==> src/rtl/dgc_pkg.sv <==
// Shared types and width helpers for the digit game core.
package dgc_pkg;

  localparam logic [1:0] ST_IDLE   = 2'd0;
  localparam logic [1:0] ST_HELP   = 2'd1;
  localparam logic [1:0] ST_SELECT = 2'd2;
  localparam logic [1:0] ST_PLAY   = 2'd3;

  typedef enum logic [1:0] {
    IDLE   = ST_IDLE,
    HELP   = ST_HELP,
    SELECT = ST_SELECT,
    PLAY   = ST_PLAY
  } state_t;

  // Width of a count that must hold 1..n.
  function automatic int cnt_w(input int n);
    return $clog2(n + 1);
  endfunction

  // Width of an index 0..n-1, never narrower than one bit.
  function automatic int cur_w(input int n);
    return (n > 1) ? $clog2(n) : 1;
  endfunction

endpackage

==> src/rtl/dgc_channel.sv <==
// One modulo-MODULO digit with reload, increment and decrement; wrap is a
// combinational pulse for the edge on which the digit rolls MODULO-1 -> 0.
module dgc_channel #(
  parameter int DIGIT_W   = 4,
  parameter int MODULO    = 10,
  parameter int RST_DIGIT = 1
) (
  input  logic               clk,
  input  logic               rst,
  input  logic               load,
  input  logic               inc,
  input  logic               dec,
  output logic [DIGIT_W-1:0] value,
  output logic               wrap
);

  localparam logic [DIGIT_W-1:0] MAX_V = DIGIT_W'(MODULO - 1);
  localparam logic [DIGIT_W-1:0] RST_V = DIGIT_W'(RST_DIGIT);

  logic [DIGIT_W-1:0] value_q, value_d;

  always_comb begin
    value_d = value_q;
    wrap    = 1'b0;
    if (load) begin
      value_d = RST_V;
    end else if (inc && !dec) begin
      if (value_q == MAX_V) begin
        value_d = '0;
        wrap    = 1'b1;
      end else begin
        value_d = value_q + DIGIT_W'(1);
      end
    end else if (dec && !inc) begin
      value_d = (value_q == '0) ? MAX_V : value_q - DIGIT_W'(1);
    end
  end

  always_ff @(posedge clk) begin
    if (rst) value_q <= RST_V;
    else     value_q <= value_d;
  end

  assign value = value_q;

endmodule

==> src/rtl/digit_game_core.sv <==
// Menu FSM plus NUM_CH cursor-edited digit channels with sticky wrap flags.
// Optional auto-tick prescaler enabled by defining DGC_AUTO_TICK_EN.
//
// state  | meaning
// IDLE   | menu idle, waits for help or ok
// HELP   | help screen, ok starts selection, back returns
// SELECT | key_count steps active channel count, ok starts play
// PLAY   | cursor moves and digit edits on active channels
module digit_game_core
  import dgc_pkg::*;
#(
  parameter int NUM_CH    = 10,
  parameter int DIGIT_W   = 4,
  parameter int MODULO    = 10,
  parameter int RST_DIGIT = 1,
  parameter int TICK_DIV  = 50_000_000
) (
  input  logic                        clk,
  input  logic                        rst,
  input  logic                        key_up,
  input  logic                        key_down,
  input  logic                        key_left,
  input  logic                        key_right,
  input  logic                        key_ok,
  input  logic                        key_back,
  input  logic                        key_help,
  input  logic                        key_count,
  output logic [1:0]                  state,
  output logic [cnt_w(NUM_CH)-1:0]    active_cnt,
  output logic [cur_w(NUM_CH)-1:0]    cursor,
  output logic [NUM_CH*DIGIT_W-1:0]   status,
  output logic [NUM_CH-1:0]           wrap_flag,
  output logic                        buzz_req
);

  localparam int CNT_W = cnt_w(NUM_CH);
  localparam int CUR_W = cur_w(NUM_CH);

  state_t             state_q, state_d;
  logic [CNT_W-1:0]   active_cnt_q, active_cnt_d;
  logic [CUR_W-1:0]   cursor_q, cursor_d;
  logic [NUM_CH-1:0]  wrap_flag_q, wrap_flag_d;
  logic               buzz_req_q, buzz_req_d;

  logic               enter_play, play_edit, tick;
  logic [CNT_W-1:0]   cur_ext, last_idx;
  logic [NUM_CH-1:0]  ch_load, ch_inc, ch_dec, ch_wrap;

  assign enter_play = (state_q == SELECT) && !key_back && key_ok;
  assign play_edit  = (state_q == PLAY) && !key_back;
  assign cur_ext    = CNT_W'(cursor_q);
  assign last_idx   = active_cnt_q - CNT_W'(1);

  // Single-winner priority: back > ok > help > count.
  always_comb begin
    state_d      = state_q;
    active_cnt_d = active_cnt_q;
    case (state_q)
      IDLE: begin
        if (!key_back) begin
          if (key_ok)        state_d = SELECT;
          else if (key_help) state_d = HELP;
        end
      end
      HELP: begin
        if (key_back)    state_d = IDLE;
        else if (key_ok) state_d = SELECT;
      end
      SELECT: begin
        if (key_back)    state_d = IDLE;
        else if (key_ok) state_d = PLAY;
        else if (!key_help && key_count)
          active_cnt_d = (active_cnt_q == CNT_W'(NUM_CH)) ? CNT_W'(1)
                                                          : active_cnt_q + CNT_W'(1);
      end
      PLAY: begin
        if (key_back) state_d = IDLE;
      end
      default: state_d = IDLE;
    endcase
  end

  always_comb begin
    cursor_d = cursor_q;
    if (enter_play) begin
      cursor_d = '0;
    end else if (play_edit && key_right && !key_left) begin
      cursor_d = (cur_ext == last_idx) ? '0 : CUR_W'(cur_ext + CNT_W'(1));
    end else if (play_edit && key_left && !key_right) begin
      cursor_d = (cursor_q == '0) ? CUR_W'(last_idx) : cursor_q - CUR_W'(1);
    end
  end

  always_comb begin
    wrap_flag_d = enter_play ? '0 : (wrap_flag_q | ch_wrap);
    buzz_req_d  = |ch_wrap;
  end

`ifdef DGC_AUTO_TICK_EN
  localparam int              PRE_W    = (TICK_DIV > 1) ? $clog2(TICK_DIV) : 1;
  localparam logic [PRE_W-1:0] PRE_LOAD = PRE_W'(TICK_DIV - 1);

  logic [PRE_W-1:0] presc_q, presc_d;

  // Down-counter reloaded on PLAY entry; terminal count fires one tick.
  always_comb begin
    presc_d = presc_q;
    if (enter_play)     presc_d = PRE_LOAD;
    else if (play_edit) presc_d = (presc_q == '0) ? PRE_LOAD : presc_q - PRE_W'(1);
  end

  assign tick = play_edit && (presc_q == '0);

  always_ff @(posedge clk) begin
    if (rst) presc_q <= PRE_LOAD;
    else     presc_q <= presc_d;
  end
`else
  assign tick = 1'b0 && (TICK_DIV > 0);
`endif

  for (genvar i = 0; i < NUM_CH; i++) begin : g_ch
    logic active, sel;
    assign active     = active_cnt_q > CNT_W'(i);
    assign sel        = play_edit && active && (cursor_q == CUR_W'(i));
    assign ch_load[i] = enter_play && active;
    // A tick merges with key_up; key_down against a tick cancels it.
    assign ch_inc[i]  = (sel && key_up && !key_down) || (tick && active);
    assign ch_dec[i]  = sel && key_down && !key_up;

    dgc_channel #(
      .DIGIT_W   (DIGIT_W),
      .MODULO    (MODULO),
      .RST_DIGIT (RST_DIGIT)
    ) u_ch (
      .clk   (clk),
      .rst   (rst),
      .load  (ch_load[i]),
      .inc   (ch_inc[i]),
      .dec   (ch_dec[i]),
      .value (status[i*DIGIT_W +: DIGIT_W]),
      .wrap  (ch_wrap[i])
    );
  end

  always_ff @(posedge clk) begin
    if (rst) begin
      state_q      <= IDLE;
      active_cnt_q <= CNT_W'(1);
      cursor_q     <= '0;
      wrap_flag_q  <= '0;
      buzz_req_q   <= 1'b0;
    end else begin
      state_q      <= state_d;
      active_cnt_q <= active_cnt_d;
      cursor_q     <= cursor_d;
      wrap_flag_q  <= wrap_flag_d;
      buzz_req_q   <= buzz_req_d;
    end
  end

  assign state      = state_q;
  assign active_cnt = active_cnt_q;
  assign cursor     = cursor_q;
  assign wrap_flag  = wrap_flag_q;
  assign buzz_req   = buzz_req_q;

endmodule
==> config.mk <==
export PLATFORM = ihp-sg13g2
export DESIGN_NAME = digit_game_core
export DESIGN_NICKNAME = d
export VERILOG_FILES = /design/src/rtl/dgc_pkg.sv /design/src/rtl/dgc_channel.sv /design/src/rtl/digit_game_core.sv
export SDC_FILE = /design/constraint.sdc
export NUM_CORES = 1
export LEC_CHECK = 0
export BUFFER_PORTS_ARGS = -buffer_cell sg13g2_buf_2
export CAP_MARGIN = 15
export CORE_MARGIN = 20
export CORE_UTILIZATION = 45
export CTS_BUF_LIST = sg13g2_buf_8
export CTS_CLUSTER_SIZE = 5
export DETAILED_ROUTE_END_ITERATION = 6
export PLACE_DENSITY = 0.76
export SETUP_SLACK_MARGIN = 0.02
export SYNTH_ARGS = -nofsm -noshare
export SYNTH_HDL_FRONTEND = slang
export SYNTH_SLANG_ARGS = --single-unit
export TNS_END_PERCENT = 100
==> constraint.sdc <==
create_clock -name clk -period 3.4 [get_ports clk]
set_input_delay 0.51 -clock clk [delete_from_list [all_inputs] [get_ports clk]]
set_output_delay 0.51 -clock clk [all_outputs]
set_load 0.1 [all_outputs]
Word level (Yosys, flattened, before mapping)
Cells that the tools add are included.
W data, S select, Z words.
{"block": "word_totals", "wordCells": 326, "regBits": 61, "output_inout_bits": 61, "input_bits": 10}
{"block": "op_classes", "n_mux": 84, "reduce_logical": 161, "eq_ne": 29, "add_sub_neg": 24, "bitwise": 3, "order_cmp": 10}
{"cell": "$mux W4", "n": 45}
{"cell": "$logic_and A1 B1 Y1", "n": 98}
{"cell": "$eq A4 B4 Y1 const B", "n": 13}
{"cell": "$add A4 B1 Y4 const B", "n": 12}
{"cell": "$sub A4 B1 Y4 const B", "n": 12}
{"cell": "$logic_not A4 Y1", "n": 11}
{"cell": "$mux W1", "n": 30}
{"cell": "$logic_not A1 Y1", "n": 26}
{"cell": "$reduce_bool A2 Y1", "n": 11}
{"cell": "$reduce_or A2 Y1", "n": 11}
{"cell": "$eq A4 B3 Y1 const B", "n": 4}
{"cell": "$gt A4 B3 Y1 const B", "n": 4}
{"cell": "$mux W2", "n": 8}
{"cell": "$or A10 B10 Y10", "n": 1}
{"cell": "$reduce_or A10 Y1", "n": 1}
{"cell": "$ne A3 B3 Y1 const B", "n": 3}
{"cell": "$eq A4 B2 Y1 const B", "n": 2}
{"cell": "$gt A4 B1 Y1 const B", "n": 2}
{"cell": "$gt A4 B2 Y1 const B", "n": 2}
{"cell": "$gt A4 B4 Y1 const B", "n": 2}
{"cell": "$pmux W2 S4", "n": 1}
{"cell": "$reduce_and A5 Y1", "n": 1}
{"cell": "$eq A2 B2 Y1 const B", "n": 2}
{"cell": "$eq A4 B1 Y1 const B", "n": 1}
{"cell": "6 further kinds", "n": 8}

Longest topological paths before layout
{"block": "logic_depth", "ltp_word": 11, "ltp_mapped": 9}

Cells and area by module
A second synthesis with hierarchy kept.
{"block": "unflattened", "cells_unflattened": 595, "hier_area_um2": 8240.6}
{"module": "dgc_channel", "instances": 10, "cells_per_inst": 37, "seq_area_each_um2": 196.0, "area_per_inst_um2": 538.8}
{"module": "digit_game_core", "instances": 1, "cells_per_inst": 225, "seq_area_each_um2": 1028.8, "area_per_inst_um2": 2852.2}

Worst setup path before layout
OpenSTA, ideal clock, no wires.
{"block": "synth_path", "path_type": "register to register", "startpoint": "register cursor_q[1] (netlist: cursor[1])", "endpoint": "register g_ch[7].u_ch.value_q[1]", "stages_incl_launch_ff": 9, "required_ns": 3.262, "synth_period_minus_slack_ns": 1.641, "arrival_ns": 1.503, "setup_ns": 0.138, "setup_slack_ns": 1.759, "cell_sequence": "dfrbpq_1 buf_4 nand2_1 nor3_2 nand4_1 buf_4 xnor2_1 nand3_1 a221oi_1"}
{"block": "synth_between", "elab_chain_cells": 7, "elab_cells_between_ends": 12}
{"item": "from (decl)", "line_no": "digit_game_core.sv:41", "rtl": "logic [CUR_W-1:0] cursor_q, cursor_d;"}
{"item": "from (signal assigned)", "line_no": "digit_game_core.sv:156", "rtl": "cursor_q <= cursor_d;"}
{"item": "$eq A4 B3 Y1 (*)", "line_no": "digit_game_core.sv:125", "rtl": "assign sel = play_edit && active && (cursor_q == CUR_W'(i));"}
{"item": "$logic_and A1 B1 Y1 (*)", "line_no": "digit_game_core.sv:125"}
{"item": "$logic_and A1 B1 Y1 (on tied branches) (2 in a row)", "line_no": "digit_game_core.sv:129, digit_game_core.sv:128"}
{"item": "$logic_not A1 Y1 (on tied branches)", "line_no": "dgc_channel.sv:27, dgc_channel.sv:34"}
{"item": "$logic_and A1 B1 Y1 (on tied branches)", "line_no": "dgc_channel.sv:27, dgc_channel.sv:34"}
{"item": "$mux W4 or $reduce_bool A2 Y1 (tied branches)"}
{"item": "to (signal assigned)", "line_no": "dgc_channel.sv:41", "rtl": "else value_q <= value_d;"}
{"item": "to (decl)", "line_no": "dgc_channel.sv:20", "rtl": "logic [DIGIT_W-1:0] value_q, value_d;"}
Mark *: on every way between the ends. The rest lies on a longest branch, timed or not.
A chain may end at the register's enable or synchronous reset.

Worst setup path in the final report
{"block": "layout_path", "startpoint": "input port key_back", "endpoint": "register g_ch[1].u_ch.value_q[1]"}
{"block": "layout_between", "elab_chain_cells": 9, "elab_cells_between_ends": 18}
{"item": "from (decl)", "line_no": "digit_game_core.sv:25", "rtl": "input logic key_back,"}
{"item": "$logic_not A1 Y1 (*)"}
{"item": "$logic_and A1 B1 Y1", "line_no": "digit_game_core.sv:50", "rtl": "assign play_edit = (state_q == PLAY) && !key_back;"}
{"item": "$logic_and A1 B1 Y1 (2 in a row)", "line_no": "digit_game_core.sv:125"}
{"item": "$logic_and A1 B1 Y1 (on tied branches) (2 in a row)", "line_no": "digit_game_core.sv:129, digit_game_core.sv:128"}
{"item": "$logic_not A1 Y1 (on tied branches)", "line_no": "dgc_channel.sv:27, dgc_channel.sv:34"}
{"item": "$logic_and A1 B1 Y1 (on tied branches)", "line_no": "dgc_channel.sv:27, dgc_channel.sv:34"}
{"item": "$mux W4 or $reduce_bool A2 Y1 (tied branches)"}
{"item": "to (signal assigned)", "line_no": "dgc_channel.sv:41"}
{"item": "to (decl)", "line_no": "dgc_channel.sv:20"}
Marked as above.

==> reports/qor_table.md <==
| Result | This run | Unit |
|:---|:---|:---|
| Clock Sinks | 61 | - |
| Number of tap instances | 0 | - |
| Total vias in the final route | 5137 | - |
| Highest-delay cell along the critical path | sg13g2_nand3b_1 | - |
| Most Used Layer, Global Route | Metal2 | - |
| Synthesis-to-finish area growth | 11.7 | % |
| Fraction of final layout cells sized beyond drive strength 1 | 13.5 | % |
| Gate count after technology mapping | 666 | - |
| FF+latch count, synth | 61 | - |
| Antenna Violating Nets Remaining | 0 | - |
| Instance count along the most critical hold path | 2 | - |
| Part of the cycle the worst path needs | 55.2 | % |
| Launch point of the worst hold path | wrap_flag[9]$_SDFF_PP0_ | - |
| Metal4 track demand over resource in global routing | 0.463 | % |
| Die Height | 181 | µm |
| Reg-to-Reg Start | cursor[1]$_SDFFE_PP0P_ | - |
| Crit path DAT | 1.95 | ns |
| Highest cell delay on the worst timing path | 0.37 | ns |
| Number of setup violations in the final report | 0 | - |
| Sum of overflow across all layers after global routing | 0 | - |
| Clock Latency Late Sink | 0.23 | ns |
| Core footprint | 19100 | µm² |
| Area post-placement | 9590 | µm² |
| Global-route wire length before repair | 29.9 | mm |
| Number of warnings printed during yosys synthesis | 1 | - |
| Number of input and output port buffers inserted | 70 | - |
| Data required time of the critical path | 3.48 | ns |
| Crit path capture type | register | - |
| Metal2 usage in global routing | 19.5 | % |
| Number of DRC markers in iteration 0 | 491 | - |
| Crit path cell chain | buf_2, nand3b_1, nor3_2, buf_1, and2_1, and3_1, o21ai_1, a221oi_1 | - |
| Area of all placed cells without fillers | 10000 | µm² |
| Worst reg2reg path endpoint | g_ch[7].u_ch.value[1]$_SDFFE_PP0P_ | - |
| TritonCTS clock tree | done | - |
| Routed wire length | 19.2 | mm |
| Cell Rows | 36 | - |
| Initial antenna violation count | 0 | - |
| Total power divided by cell area | 159 | nW/µm² |
| Final weighted congestion of routability-driven global placement | 0.525 | - |
| Effective utilization at floorplan | 46.8 | % |
| ANT cells | 0 | - |
| Total Power | 1.59 | mW |
| Number of buffers created by CTS | 17 | - |
| Detailed-router iteration count before antenna repair | 5 | - |
| Post-Synthesis Cell Area | 8960 | µm² |
| Kind of cell adding the most delay to the critical path | simple AND/OR/NAND/NOR gates | - |
| Prevailing post-synth register cell | sg13g2_dfrbpq_1 | - |
| Number of resized instances in the post-cts repair step | 0 | - |
| Max frequency | 533 | MHz |
| Worst Hold Class | reg -> reg | - |
| Count of nets after finishing | 799 | - |
| Worst path buffer plus inverter count | 2 | - |
| Slack of the worst reg-to-reg path | 1.55 | ns |
| Element type at the critical path start | primary input | - |
| Clock transition at the registers of the reported paths | 0.03 | ns |
| Hold Buf Count CTS | 0 | - |
| Cell Count Post-Placement | 770 | - |
| Largest fanout on the critical path | 8 | - |
| Pins over their fanout limit | 1 | - |
| Floorplan die area | 32800 | µm² |
| Via count of the first global-routing pass | 4796 | - |
| Metal3 Routed Length | 8.32 | mm |
| Violations in the final reports | max-fanout violations | - |
| Vias per cell | 6.50 | - |
| Unrepaired setup endpoints after global routing | false | - |
| Die Width | 181 | µm |
| Share of the core filled with cells | 52.3 | % |
| Run status | finished, violations left | - |
| Routed WL per cell | 24.3 | µm |
| Metal4 wirelength from detailed routing | 1.31 | mm |
| Wl on Metal2 | 9.58 | mm |
| CTS H-tree lvls | 4 | - |
| Skew final | 0.0107 | ns |
| Maximum ir drop on the vdd rail | 2270 | µV |
| Post-detailed-placement half-perimeter wirelength | 15.2 | mm |
| # Max-Cap Violations | 0 | - |
| Endpoint of the worst hold path | wrap_flag[9]$_SDFF_PP0_ | - |
| Metal3 capacity usage during global routing | 12.0 | % |
| Hold Fails Final Rpt | 0 | - |
| Largest net degree at the start of global routing | 17 | - |
| Number of buffers inserted by post-CTS setup repair | 0 | - |
| Clock buffer depth | 2 | - |
| Shortest clock period the worst path allows after layout | 1.88 | ns |
| Remaining routing DRC violations | 0 | - |
| Number of unique standard cell types used by synthesis | 37 | - |
| Relative slew slack | 83.2 | % |
| Slew Limit Fails | 0 | - |
| Sequential area share after synthesis | 33.4 | % |
| Static Leakage | 608 | nW |
| Avg Cell Area, Syn | 13.4 | µm² |
| Gr usage total | 7.76 | % |
| Reg2reg path depth | 7 | - |
| Post-route non-filler standard cell count | 790 | - |
| Num ports | 71 | - |
| Fill cell count | 1143 | - |
| Actual transition at the worst max-transition pin | 0.422 | ns |
| Critical setup path kind | in -> reg | - |
| Setup TNS | 0 | ns |
| Root Driver | sg13g2_buf_8 | - |
worst reg2reg max path, stage delays in order, from the launching register on:
cell and delay [ns]:
sg13g2_dfrbpq_1 0.24, sg13g2_buf_1 0.19, sg13g2_nand2_1 0.12, sg13g2_nor3_2 0.20
sg13g2_nand4_1 0.42, sg13g2_xnor2_1 0.23, sg13g2_nand3_1 0.13, sg13g2_a221oi_1 0.17
sequential cells by signal, indices dropped and copies added, names as in the netlist:
register and cells:
g_ch.u_ch.value 40, wrap_flag 10, active_cnt 4, cursor 4
state 2, buzz_req 1
power breakdown:
part / switching (mW) / internal [mW] / total (mW)
Sequential: 0.00133 / 0.954 / 0.956
Combinational: 0.0423 / 0.0157 / 0.0581
Clock: 0.214 / 0.365 / 0.580
through the flow:
step / setup slack [ns] / hold slack [ns]
after floorplan: 1.76 / 0.537
after global placement: 1.40 / 0.281
after detailed placement: 1.33 / 0.283
after CTS: 1.57 / 0.292
after global routing: 1.30 / 0.314
final: 1.52 / 0.289
metal layers:
metal / share of wire (%) / up-vias
Metal5: 0.042 / -
Metal4: 6.8 / 2
Metal3: 43 / 248
Metal2: 50 / 2361
Metal1: - / 2526
synthesized netlist by cell type, drive strengths merged, types with 16 or more instances:
library cell,number,area share (%)
a21oi,58,6.1
a22oi,18,2.2
and2,18,1.8
buf,69,8.4
dfrbpq,61,33
inv,29,1.8
nand2,44,3.7
nand2b,25,2.6
nand3,31,3.1
nor2,70,5.7
nor2b,16,1.6
nor3,44,4.9
o21ai,50,5.1
xnor2,25,4.1
cell families after synthesis:
kind of cell           share of synthesized area [%]
multiplexers                                    1.22
AO/OA/AOI/OAI                                   17.6
AND/OR/NAND/NOR                                 32.8
buffers and inverters                           10.2
flip-flops                                      33.4
other                                         0.0810
XOR/XNOR                                        4.70
placed cells by master, fill, tap and decap left out, types with 5 or more instances in the layout:
master,netlist,routed
sg13g2_a21o_1,14,14
sg13g2_a21oi_1,54,54
sg13g2_a221oi_1,14,14
sg13g2_a22oi_1,18,18
sg13g2_and2_1,18,18
sg13g2_and3_1,9,9
sg13g2_buf_1,42,43
sg13g2_buf_2,7,70
sg13g2_buf_8,7,17
sg13g2_dfrbpq_1,61,61
sg13g2_inv_1,29,32
sg13g2_mux2_1,6,6
sg13g2_nand2_1,40,40
sg13g2_nand2b_1,24,24
sg13g2_nand3_1,31,31
sg13g2_nand3b_1,11,11
sg13g2_nand4_1,14,14
sg13g2_nor2_1,69,69
sg13g2_nor2b_1,16,16
sg13g2_nor3_1,38,38
sg13g2_nor3_2,6,6
sg13g2_nor4_1,9,9
sg13g2_o21ai_1,50,50
sg13g2_or2_1,13,13
sg13g2_or3_1,5,5
sg13g2_tiehi,1,61
sg13g2_xnor2_1,25,25
layout make-up:
| type | count | area (µm²) | share of cell area (%) |
|---|---|---|---|
| Timing Repair Buffer | 113 | 947 | 9.47 |
| Multi-Input combinational cell | 506 | 5050 | 50.5 |
| Clock buffer | 17 | 401 | 4.01 |
| Inverter | 29 | 158 | 1.58 |
| Sequential cell | 61 | 2990 | 29.9 |
| Clock inverter | 3 | 16.3 | 0.163 |
| Tie cell | 61 | 443 | 4.43 |
worst max path at each step:
| stage | start | endpoint | slack, ns | cells after the start |
|---|---|---|---|---|
| final | key_back | g_ch[1].u_ch.value[1]$_SDFFE_PP0P_ | 1.52 | 8 |
| after global placement | key_back | buzz_req$_SDFF_PP0_ | 1.40 | 7 |
| after global routing | cursor[1]$_SDFFE_PP0P_ | g_ch[7].u_ch.value[1]$_SDFFE_PP0P_ | 1.30 | 7 |
| after detailed placement | key_up | g_ch[7].u_ch.value[1]$_SDFFE_PP0P_ | 1.33 | 6 |
| after CTS | key_back | g_ch[1].u_ch.value[1]$_SDFFE_PP0P_ | 1.57 | 8 |
| after floorplan | cursor[1]$_SDFFE_PP0P_ | g_ch[7].u_ch.value[1]$_SDFFE_PP0P_ | 1.76 | 8 |
Note: power is estimated with default switching activity, not from simulation.
